===== config.mk =====
export PLATFORM = asap7
export DESIGN_NAME = instr_fetch
export DESIGN_NICKNAME = d
export VERILOG_FILES = /design/src/rtl/instr_fetch.sv
export SDC_FILE = /design/constraint.sdc
export NUM_CORES = 1
export LEC_CHECK = 0
export ABC_AREA = 1
export BUFFER_PORTS_ARGS = -buffer_cell BUFx2_ASAP7_75t_R
export CELL_PAD_IN_SITES_DETAIL_PLACEMENT = 1
export CELL_PAD_IN_SITES_GLOBAL_PLACEMENT = 2
export CORE_MARGIN = 1.2
export CORE_UTILIZATION = 40
export CORNER = BC
export DETAILED_ROUTE_END_ITERATION = 8
export MAX_ROUTING_LAYER = M5
export PLACE_DENSITY_LB_ADDON = 0.2
export RECOVER_POWER = 50
export SETUP_SLACK_MARGIN = 30.0
export SLEW_MARGIN = 10
export SYNTH_ARGS = -nofsm -noshare
export SYNTH_HDL_FRONTEND = slang
export SYNTH_SLANG_ARGS = --single-unit

===== constraint.sdc =====
# times in ps, capacitances in fF
create_clock -name clk_i -period 630 [get_ports clk_i]
set_clock_uncertainty 15 [all_clocks]
set_input_delay 157.5 -clock clk_i [delete_from_list [all_inputs] [get_ports clk_i]]
set_output_delay 157.5 -clock clk_i [all_outputs]
set_load 5 [all_outputs]

===== src/rtl/instr_fetch.sv =====
// Instruction fetch unit: issues sequential word fetches to a 1-cycle
// memory, buffers tagged responses in a small FIFO and hands them to decode.
// Ports: clk_i/rst_i (sync, active-high); imem_pc_o/imem_data_i memory port;
// redirect_i/redirect_pc_i branch target; instr_valid_o/instr_ready_i/
// instr_o/instr_pc_o decode handshake; fault_o sticky fetch fault.
// Optional macro INSTR_FETCH_BOUND_CHECK_EN: fetches at or beyond
// IMEM_SIZE_B raise a fault instead of being issued.
module instr_fetch #(
    parameter logic [31:0] RESET_PC    = 32'h0000_0000,
    parameter int          FIFO_DEPTH  = 2,
    parameter int          IMEM_SIZE_B = 1024
) (
    input  logic        clk_i,
    input  logic        rst_i,
    output logic [31:0] imem_pc_o,
    input  logic [31:0] imem_data_i,
    input  logic        redirect_i,
    input  logic [31:0] redirect_pc_i,
    output logic        instr_valid_o,
    input  logic        instr_ready_i,
    output logic [31:0] instr_o,
    output logic [31:0] instr_pc_o,
    output logic        fault_o
);

    localparam int AW = (FIFO_DEPTH > 1) ? $clog2(FIFO_DEPTH) : 1;
    localparam int CW = AW + 1;

    typedef enum logic {
        RUN   = 1'b0,
        FAULT = 1'b1
    } state_e;

    state_e         state_q, state_d;
    logic [31:0]    pc_q, pc_d;
    logic           infl_q, infl_d;
    logic [31:0]    infl_pc_q, infl_pc_d;
    logic [CW-1:0]  cnt_q, cnt_d;
    logic [AW-1:0]  rd_q, rd_d;
    logic [AW-1:0]  wr_q, wr_d;

    logic [31:0]    data_mem [FIFO_DEPTH];
    logic [31:0]    tag_mem  [FIFO_DEPTH];

    logic           valid;
    logic           pop;
    logic           push;
    logic           issue;
    logic           oob;
    logic [CW:0]    pending;

    assign valid   = (cnt_q != '0) && (state_q == RUN);
    assign pop     = valid && instr_ready_i;
    assign pending = {1'b0, cnt_q} + (CW+1)'(infl_q);

`ifdef INSTR_FETCH_BOUND_CHECK_EN
    assign oob = (pc_q >= 32'(IMEM_SIZE_B));
`else
    assign oob = 1'b0;
`endif

    always_comb begin
        state_d   = state_q;
        pc_d      = pc_q;
        infl_d    = 1'b0;
        infl_pc_d = infl_pc_q;
        cnt_d     = cnt_q;
        rd_d      = rd_q;
        wr_d      = wr_q;
        push      = 1'b0;
        issue     = 1'b0;
        unique case (state_q)
            RUN: begin
                if (redirect_i) begin
                    // Flush everything; the old in-flight word is dropped
                    // by leaving infl_d low.
                    cnt_d = '0;
                    rd_d  = '0;
                    wr_d  = '0;
                    if (redirect_pc_i[1:0] != 2'b00) begin
                        state_d = FAULT;
                    end else begin
                        pc_d = redirect_pc_i;
                    end
                end else begin
                    push  = infl_q;
                    issue = !oob &&
                            ((pending < (CW+1)'(FIFO_DEPTH)) || pop);
                    // Out-of-range fetch: let older entries drain first.
                    if (oob && (cnt_q == '0) && !infl_q) begin
                        state_d = FAULT;
                    end
                    if (issue) begin
                        pc_d      = pc_q + 32'd4;
                        infl_d    = 1'b1;
                        infl_pc_d = pc_q;
                    end
                    cnt_d = cnt_q + CW'(push) - CW'(pop);
                    if (push) wr_d = wr_q + AW'(1);
                    if (pop)  rd_d = rd_q + AW'(1);
                end
            end
            FAULT: begin
                cnt_d = '0;
                rd_d  = '0;
                wr_d  = '0;
            end
            default: begin
                state_d = FAULT;
            end
        endcase
    end

    always_ff @(posedge clk_i) begin
        if (rst_i) begin
            state_q   <= RUN;
            pc_q      <= RESET_PC;
            infl_q    <= 1'b0;
            infl_pc_q <= '0;
            cnt_q     <= '0;
            rd_q      <= '0;
            wr_q      <= '0;
        end else begin
            state_q   <= state_d;
            pc_q      <= pc_d;
            infl_q    <= infl_d;
            infl_pc_q <= infl_pc_d;
            cnt_q     <= cnt_d;
            rd_q      <= rd_d;
            wr_q      <= wr_d;
        end
    end

    // Buffer storage needs no reset: occupancy gates every read.
    always_ff @(posedge clk_i) begin
        if (push && !rst_i) begin
            data_mem[wr_q] <= imem_data_i;
            tag_mem[wr_q]  <= infl_pc_q;
        end
    end

    assign imem_pc_o     = pc_q;
    assign instr_valid_o = valid;
    assign instr_o       = valid ? data_mem[rd_q] : '0;
    assign instr_pc_o    = valid ? tag_mem[rd_q] : '0;
    assign fault_o       = (state_q == FAULT);

endmodule

* Word level (Yosys, flattened, before mapping)
Memory sizes are Yosys's and may differ from the RTL's. A register that Yosys moved wholly into a read port is not among the register bits. Cells that the tools add are included.
Storage, ports and cells: bits in registers 70, bits in writable memories 128, input bits 68, output and inout port bits 98, word-level logic and storage cells 57, memories 2
Operators by class: add/sub/neg operators 6, order comparisons 1, equality and inequality tests 3, multiplexer cells 25, bitwise logic cells 2, reductions and logical operators 11
Memories:
- data_mem | words 2, bits a word 32, read ports 1, clocked after memory_dff 1, wr ports 1, line 42 | logic [31:0] data_mem [FIFO_DEPTH];
- tag_mem | words 2, bits a word 32, read ports 1, clocked after memory_dff 1, wr ports 1, line 43 | logic [31:0] tag_mem [FIFO_DEPTH];
Operators by type and width (number):
- 32-bit 2-to-1 mux | 5
- 32-bit by 3-bit adder with 32-bit output, second input constant | 1
- 1-bit 2-to-1 mux | 16
- 3-bit != test, second input constant | 2
- 3-bit AND reduction | 2
- 2-bit nonzero test | 3
- 1-bit one-hot mux with 2 select lines | 2
- 2-bit one-hot mux with 2 select lines | 1
- 2-bit by 1-bit adder with 3-bit output | 1
- 1-bit logical AND | 3
- 3-bit by 2-bit < comparator with 1-bit output, second input constant | 1
- 3-bit OR reduction | 1
- 1-bit adder, second input constant | 2
- 2-bit by 1-bit adder with 2-bit output | 1
- 2-bit 2-to-1 mux | 1
- 2-bit != test, second input constant | 1
- 1-bit NOT | 2
- 2-bit by 1-bit subtractor with 2-bit output | 1
- 1-bit logical NOT | 1
- 1-bit logical OR | 1

* Depth between registers and ports, before layout
Gate-level depths: netlist (run 1).
word-level depth 8, mapped depth 10, gate-level depth less buffers 9

* Worst setup path after synthesis (run 1)
No wires, ideal clock.
kind register to output, from reg state_q (netlist: fault_o), to out instr_o[13], arrival 163.2 ps, path slack 294.3 ps, cell stages (with the launch flop) 7, buffers on the path 2, path through DFFHQNx1 > INVx2 > AO21x1 > INVx1 > BUFx2 > BUFx2 > AND2x2
Between the ends: cells in the longest elaborated chain, start to end 3
Ends and longest elaborated chain:
- start, declared | line 34 | state_e state_q, state_d;
- start signal, assigned | line 124 | state_q <= state_d;
- 1-bit NOT (no source line)
- 1-bit logical AND | line 52 | assign valid = (cnt_q != '0) && (state_q == RUN);
- 32-bit 2-to-1 mux | line 144 | assign instr_o = valid ? data_mem[rd_q] : '0;
- end, declared | line 21 | output logic [31:0] instr_o,
No other way between the ends.

==> results of run 1 <==
flip-flops by register name, indices dropped and copies added (netlist names), named ones only:
register / cells
cnt_q: 2
data_mem: 64
fault_o: 1
imem_pc_o: 32
infl_pc_q: 32
infl_q: 1
rd_q: 1
tag_mem: 64
wr_q: 1
power by group:
part / switching [mW] / total [mW] / internal (mW)
Clock: 0.183 / 0.453 / 0.270
Combinational: 0.117 / 0.244 / 0.127
Sequential: 0.0435 / 0.612 / 0.568
Total: 0.343 / 1.31 / 0.966
critical path: stages (launching register included):
cell	delay, ps
DFFHQNx3	95
BUFx3	60
NOR2x1	17
AO21x1	19
AND2x2	15
BUFx2	19
through the flow:
stage	power, mW	cells	cell area (sq um)
finish	1.309	1489	164.6
global route	1.346	1489	164.6
CTS	1.317	1489	164.9
detailed placement	0.8722	1457	158.6
global placement	0.8698	1457	158.6
floorplan	0.8315	1217	147.0
cell usage after synthesis:
cell type  number
DFFHQNx1      199
NAND2x1       160
NOR2x1        156
AO21x1        150
INVx1         129
AND2x2         98
OA21x2         72
BUFx2          67
OAI21x1        62
AOI21x1        48
OA211x2        33
AND3x1          9
BUFx3           8
XOR2x2          8
INVx2           3
NAND3x1         3
AO22x1          2
NAND2x2         2
AND4x1          1
AOI211x1        1
BUFx4           1
BUFx4f          1
BUFx6f          1
NOR3x1          1
OR5x1           1
XNOR2x2         1
final timing paths:
| path | from | to | slack (ps) | depth (start not counted) |
|---|---|---|---|---|
| max | register | instr_pc_o[3] | 139 | 5 |
| min | infl_pc_q[23] | tag_mem[1][23] | 22 | 1 |
| max reg2reg | fault_o | data_mem[0][0] | 268 | 5 |
| min reg2reg | infl_pc_q[23] | tag_mem[1][23] | 22 | 1 |
area by class of cell:
type                    count  share of cell area (%)
multi-input cells         808                   46.89
flip-flops and latches    199                   35.27
repair buffers            178                   7.980
clock buffers              27                   3.596
inverters                 132                   3.516
well taps                 140                   2.480
clock inverters             5                  0.2746
routing by layer:
| metal | global-route usage [%] | up-vias | wire length [um] |
|---|---|---|---|
| M7 | - | - | 0 |
| M6 | - | 0 | 0 |
| M5 | 2.341 | 0 | 102 |
| M4 | 2.101 | 100 | 161 |
| M3 | 16.53 | 291 | 1493 |
| M2 | 20.13 | 5368 | 1419 |
| M1 | - | 4112 | - |
cells by family (layout without fill, tap and decap cells):
family | count (synthesis) | after routing | synth area share, %
buffers and inverters | 210 | 342 | 8.005
and+or+nand+nor | 431 | 431 | 25.96
xor gates and xnor gates | 9 | 9 | 0.9820
DFF | 199 | 199 | 39.48
AOI/OAI and AO/OA | 368 | 368 | 25.57
==> impl_metrics.tcl, run 1 <==
set metrics [dict create \
    min_period_ps 491.2 \
    multiInputGateArea_sq_um 77.19 \
    synth_top_area_share_pct 39.48 \
    clockBufferDepth 2 \
    synth_cell_types 26 \
    syn_avg_cell_area_sq_um 0.1208 \
    port_buffers 165 \
    synth_area_sq_um 147.0 \
    min_path_type "register to register" \
    violations "capacitance limit, slew limit" \
    relSlewSlack_pct -24.40 \
    syn_inst 1217 \
    grt_use_total_pct 10.97 \
    hold_violations 0 \
    wl_per_cell_um 2.133 \
    rsz0062_at_grt "false" \
    synth_top_area_cell "DFFHQNx1" \
    drt_iter0_drc 211 \
    coreArea_sq_um 361.3 \
    setup_slack_ps 138.8 \
    final.setup.tns_ps 0 \
    synth_seq_cells 199 \
    powerDensity_nw_per_um2 7951 \
    ctsResizeCount 0 \
    synth-seq-area-share_pct 39.48 \
    cts_inserted_buffers 17 \
    cts_tree "done" \
    crit_fanout 51 \
    finalSetupViolCount 0 \
    first_global_vias 9681 \
    routed_wl_um 3176 \
    required_ps 458 \
    seq_area_sq_um 58.06 \
    fill_cells 2451 \
    clock-sinks 199 \
    clk_pin_slew_ps 15 \
    dieHeight_um 21.57 \
    hpwlAfterDp_um 2315 \
    fmax_mhz 2036 \
    drive_gt1_share_pct 31.58 \
    synth_nets 1285 \
    diodes 0 \
    clock_latency_ps 64 \
    root_buffer "BUFx4" \
    period_share_pct 77.97 \
    outcome "finished, violations left" \
    drc 0 \
    hold_buffers 0 \
    peakVddDrop_mv 2.563 \
    finalNetCount 1404 \
    hold_slack_ps 21.79 \
    synth.area.top_cells "DFFHQNx1 39%, NAND2x1 9.5%, NOR2x1 9.3%, AO21x1 8.9%, AND2x2 5.8%" \
    routabilityCongestion 0.5639 \
    io_pins 166 \
    critical_path.endpoint_type "output pin" \
    cap_viol_max_count 1 \
    die_area_sq_um 465.2 \
    post-route-util_pct 45.57 \
    ant_nets 0 \
    yosys_warnings 1 \
    via_per_inst 6.629 \
    start_util_pct 40.68 \
    final_max_slew_viol_count 65 \
    grt-ovfl-total 0 \
    die_w_um 21.57 \
    layout_common_cells "198 x DFFHQNx1, 174 x BUFx2, 160 x NAND2x1" \
    htree_levels 4 \
    num_vias 9871 \
    postCtsSetupBuffers 0 \
    dpl_worst_slack_ps 180.0 \
    arrival_ps 319 \
    grt_max_degree 65 \
    rows 70 \
    path_class "register to output pin" \
    grt_pass1_wl_um 4986 \
    start_kind "register" \
    p_leak_nw 101.5 \
    worstMarginPinSlew_ps 398.1 \
    areaGrowthSynthToFinish_pct 12.00 \
    mostFrequentLayoutCell "DFFHQNx1" \
    drtPass1Iterations 3 \
]
Note: power is estimated with default switching activity, not from simulation.
==> run 2, diff against run 1 <==
--- a/config.mk
+++ b/config.mk
@@ -10,7 +10,7 @@
 export CELL_PAD_IN_SITES_DETAIL_PLACEMENT = 1
 export CELL_PAD_IN_SITES_GLOBAL_PLACEMENT = 2
 export CORE_MARGIN = 1.2
-export CORE_UTILIZATION = 40
+export CORE_UTILIZATION = 37
 export CORNER = BC
 export DETAILED_ROUTE_END_ITERATION = 8
 export MAX_ROUTING_LAYER = M5
==> constraint.sdc (replaced) <==
# times in ps, capacitances in fF
create_clock -name clk_i -period 512 [get_ports clk_i]
set_clock_uncertainty 15 [all_clocks]
set_input_delay 128 -clock clk_i [delete_from_list [all_inputs] [get_ports clk_i]]
set_output_delay 128 -clock clk_i [all_outputs]
set_load 5 [all_outputs]
==> run 2 against run 1 <==
Effect of this change: via count fell by 0.13%; the run now ends clean; non-clock buffer count up 2; die area up 7.2%; final cell count is 0.47% higher; clock power increased by 16%; flip-flop and latch count did not move; final area barely moved; hold slack improved by 1.3 ps; largest cell class unchanged; core utilization shrank 3.5 points.
==> impl_metrics.tcl, run 2 (synthesized netlist as in run 1, its figures left out) <==
set metrics [dict create \
    outcome "completed" \
    relSlewSlack_pct 21.18 \
    postCtsSetupBuffers 0 \
    wl_per_cell_um 2.128 \
    clock-sinks 199 \
    htree_levels 4 \
    path_depth 6 \
    cp-startpoint "fault_o" \
    drive_gt1_share_pct 31.63 \
    clock_latency_ps 66 \
    dieHeight_um 22.33 \
    start_util_pct 37.53 \
    num_vias 9858 \
    cap_viol_max_count 0 \
    min_path_type "register to register" \
    grt_max_degree 75 \
    dpl_worst_slack_ps 130.8 \
    crit_chain "INVx1 > AO21x1 > INVx1 > BUFx6f > AND2x2 > BUFx2" \
    worstMarginPinSlew_ps 252.2 \
    slowest_stage "INVx1" \
    hold_violations 0 \
    via_per_inst 6.590 \
    clockBufferDepth 2 \
    root_buffer "BUFx4" \
    coreArea_sq_um 391.7 \
    required_ps 369 \
    start_kind "register" \
    final_max_slew_viol_count 0 \
    setup_slack_ps 61.48 \
    min_delay_path_depth 1 \
    io_pins 166 \
    routabilityCongestion 0.5648 \
    use_m3_pct 15.02 \
    layout_common_cells "198 x DFFHQNx1, 173 x BUFx2, 160 x NAND2x1" \
    cts_inserted_buffers 17 \
    areaGrowthSynthToFinish_pct 12.02 \
    finalSetupViolCount 0 \
    p_leak_nw 101.7 \
    grt-ovfl-total 0 \
    cts_tree "done" \
    largest_registers "data_mem (64), tag_mem (64)" \
    endpoint "instr_pc_o[0]" \
    m3_wirelength_um 1484 \
    reg2reg_depth 5 \
    r2r_end "data_mem[0][7]" \
    path_class "register to output pin" \
    grt_util_m2_pct 18.45 \
    arrival_ps 308 \
    ant_nets 0 \
    critPathBufInv 4 \
    diodes 0 \
    drc 0 \
    rows 73 \
    ctsResizeCount 0 \
    drtPass1Iterations 4 \
    hpwlAfterDp_um 2372 \
    die_area_sq_um 498.7 \
    peakVddDrop_mv 3.346 \
    r2r-start "fault_o" \
    crit_fanout 43 \
    grt-busiest-layer "M2" \
    hold_buffers 0 \
    first_global_vias 9498 \
    min_period_ps 450.5 \
    period_share_pct 87.99 \
    critical_path.endpoint_type "output pin" \
    port_buffers 165 \
    wl_m4_um 153 \
    grt_pass1_wl_um 4968 \
    use_m4_pct 2.213 \
    routed_wl_um 3184 \
    critical_path.top_delay_family "buffers and inverters" \
    powerDensity_nw_per_um2 9566 \
    fmax_mhz 2220 \
    clk_pin_slew_ps 14 \
    mostFrequentLayoutCell "DFFHQNx1" \
    critical-path-max-stage-delay_ps 52 \
    reg2reg_slack_ps 185 \
    die_w_um 22.33 \
    drt_iter0_drc 152 \
    rsz0062_at_grt "false" \
    grt_use_total_pct 10.03 \
    drt-m2-wl_um 1448 \
    finalNetCount 1406 \
    crit_top_cell "INVx1" \
    final.setup.tns_ps 0 \
]
[run 2: report_power, final]
part	internal (mW)	switching [mW]
Clock	0.300	0.224
Combinational	0.154	0.145
Sequential	0.700	0.0528
[run 2: area by class of cell]
cell class / count / area, sq um
clock buffer: 25 / 5.336
fill: 2581 / 227.0
sequential: 199 / 58.06
timing repair buffer: 180 / 13.47
inverter: 132 / 5.788
tap: 146 / 4.257
clock inverter: 6 / 0.5540
multi-input combinational: 808 / 77.19
[run 2: per-stage QoR]
step / hold slack (ps) / total power [mW] / cell area [sq um] / cells / utilization, %
global route: 24.22 / 1.622 / 164.7 / 1496 / 42.04
finish: 23.14 / 1.575 / 164.7 / 1496 / 42.04
CTS: 23.38 / 1.589 / 165.1 / 1496 / 42.15
global placement: 24.51 / 1.071 / 159.2 / 1465 / 40.65
detailed placement: 24.71 / 1.074 / 159.2 / 1465 / 40.65
floorplan: 23.57 / 1.023 / 147.0 / 1217 / -
[run 2: worst min-delay path by stage]
stage                     slack [ps]     startpoint        endpoint
after floorplan                   24   infl_pc_q[0]   tag_mem[1][0]
after global placement            25   infl_pc_q[9]   tag_mem[1][9]
after detailed placement          25   infl_pc_q[7]   tag_mem[1][7]
after CTS                         23  infl_pc_q[11]  tag_mem[1][11]
after global routing              24  infl_pc_q[19]  tag_mem[1][19]
final                             23  infl_pc_q[21]  tag_mem[1][21]
[run 2: per-layer routing]
metal / up-vias / share of wire [%]
M7: - / 0
M6: 0 / 0
M5: 0 / 3.1
M4: 112 / 4.8
M3: 317 / 47
M2: 5314 / 45
M1: 4115 / -
==> run 3, diff against run 2 <==
--- a/config.mk
+++ b/config.mk
@@ -7,10 +7,8 @@
 export LEC_CHECK = 0
 export ABC_AREA = 1
 export BUFFER_PORTS_ARGS = -buffer_cell BUFx2_ASAP7_75t_R
-export CELL_PAD_IN_SITES_DETAIL_PLACEMENT = 1
-export CELL_PAD_IN_SITES_GLOBAL_PLACEMENT = 2
 export CORE_MARGIN = 1.2
-export CORE_UTILIZATION = 37
+export CORE_UTILIZATION = 45
 export CORNER = BC
 export DETAILED_ROUTE_END_ITERATION = 8
 export MAX_ROUTING_LAYER = M5
==> run 3 against run 2 <==
Effect of this change: die area fell by 16%; clock power rose by 1%; count of clock-buffer cells in the layout did not move; final cell count fell by 1.0%; non-clock buffer count did not move; routed wire length fell by 10%; critical endpoint is now imem_pc_o[16]; largest cell class unchanged; highest routed layer unchanged.
==> impl_metrics.tcl, run 3 (synthesized netlist as in run 1, its figures left out) <==
set metrics [dict create \
    arrival_ps 469 \
    path_class "input pin to register" \
    drtPass1Iterations 4 \
    layout_common_cells "198 x DFFHQNx1, 174 x BUFx2, 161 x NAND2x1" \
    dieHeight_um 20.47 \
    fmax_mhz 2291 \
    drive_gt1_share_pct 31.58 \
    final.setup.tns_ps 0 \
    hpwlAfterDp_um 2052 \
    switching_power_mw 0.4182 \
    hold_buffers 0 \
    cts_tree "done" \
    relSlewSlack_pct 19.94 \
    drc 0 \
    peakVddDrop_mv 3.180 \
    drt_iter0_drc 188 \
    crit_top_cell "BUFx2" \
    die_area_sq_um 419.1 \
    clock-sinks 199 \
    first_global_vias 9189 \
    post-route-util_pct 51.31 \
    hold_end "tag_mem[1][1]" \
    min_period_ps 436.5 \
    grt-ovfl-total 0 \
    via_per_inst 6.665 \
    largest_registers "data_mem (64), tag_mem (64)" \
    fill_cells 1754 \
    placed_cells 1451 \
    finalSetupViolCount 0 \
    switching_share_pct 26.47 \
    finalNetCount 1406 \
    clockBufferDepth 2 \
    hold_violations 0 \
    routabilityCongestion 0.5803 \
    io_pins 166 \
    hold_start "infl_pc_q[1]" \
    grt-busiest-layer "M2" \
    reg2reg_slack_ps 192 \
    clock_latency_ps 65 \
    start_util_pct 45.87 \
    r2r_end "data_mem[1][28]" \
    mostFrequentLayoutCell "DFFHQNx1" \
    routed_wl_um 2856 \
    min_path_type "register to register" \
    p_clk_share_pct 33.5 \
    required_ps 544 \
    critical-path-max-stage-delay_ps 77 \
    min_delay_path_depth 1 \
    period_share_pct 85.26 \
    clk_pin_slew_ps 14 \
    root_buffer "BUFx4" \
    seqPwrFrac_pct 47.6 \
    worstMarginPinSlew_ps 256.2 \
    coreArea_sq_um 320.4 \
    areaGrowthSynthToFinish_pct 11.86 \
    use_m3_pct 16.04 \
    diodes 0 \
    reg2reg_depth 5 \
    grt_max_degree 53 \
    postCtsSetupBuffers 0 \
    crit_chain "BUFx2 > BUFx2 > NOR2x1 > AO21x1 > OAI21x1 > BUFx2 > INVx2 > AO21x1 > AOI21x1" \
    final_cells 1481 \
    outcome "completed" \
    die_w_um 20.47 \
    rsz0062_at_grt "false" \
    slowest_stage "BUFx2" \
    num_vias 9871 \
    use_m4_pct 1.973 \
    rows 66 \
    ant_nets 0 \
    wl_per_cell_um 1.928 \
    r2r-start "infl_q" \
    htree_levels 4 \
    ctsResizeCount 0 \
    combPwrFrac_pct 18.9 \
    port_buffers 165 \
    powerDensity_nw_per_um2 9610 \
    grt_pass1_wl_um 4533 \
    grt_util_m2_pct 20.75 \
    cts_inserted_buffers 17 \
    critical_path.endpoint_type "register" \
    crit_fanout 43 \
    cap_viol_max_count 0 \
    p_int_mw 1.162 \
    start_kind "input pin" \
    grt_use_total_pct 10.90 \
    final_max_slew_viol_count 0 \
    p_leak_nw 101.5 \
]
-- run 3: power by group through the flow --
stage	Combinational (mW)	Clock (mW)	Sequential (mW)
finish	0.299	0.530	0.752
global route	0.315	0.553	0.756
CTS	0.298	0.536	0.753
detailed placement	0.297	0	0.772
global placement	0.295	0	0.772
floorplan	0.257	0	0.766
-- run 3: routing by layer --
layer / share of wire [%] / routed length [um]
M7: 0 / 0
M6: 0 / 0
M5: 3.0 / 86
M4: 7.0 / 201
M3: 45 / 1298
M2: 44 / 1269
-- run 3: layout make-up --
type / instances / area, sq um / share of cell area [%]
clock inverters: 5 / 0.7290 / 0.4434
multi-input cells: 808 / 77.13 / 46.91
inverters: 132 / 5.803 / 3.529
well taps: 132 / 3.849 / 2.341
clock buffers: 25 / 5.453 / 3.316
flip-flops and latches: 199 / 58.06 / 35.31
repair buffers: 180 / 13.40 / 8.149
-- run 3: through the flow --
step                      total power, mW  setup slack (ps)  hold WS (ps)  instance area [sq um]
after floorplan                     1.023             205.8         23.57                  147.0
after global placement              1.067             103.1         24.60                  158.7
after detailed placement            1.069             100.6         24.49                  158.7
after CTS                           1.587             78.28         23.09                  164.9
after global routing                1.623             64.06         23.54                  164.4
final                               1.580             75.47         22.43                  164.4
-- run 3: worst max-delay path by stage --
stage               start              to  slack, ps
5_1_grt           fault_o  instr_pc_o[29]         64
2_1_floorplan     fault_o     instr_o[13]        206
6_report       redirect_i   imem_pc_o[16]         75
3_3_place_gp   redirect_i   imem_pc_o[10]        103
3_5_place_dp   redirect_i   imem_pc_o[10]        101
4_1_cts          register  instr_pc_o[21]         78
-- run 3: worst max-delay path: cells and delay by family --
kind                   cells  cell delay [ps]
AOI/OAI and AO/OA          4               76
buffers and inverters      4              214
and+or+nand+nor            1               33
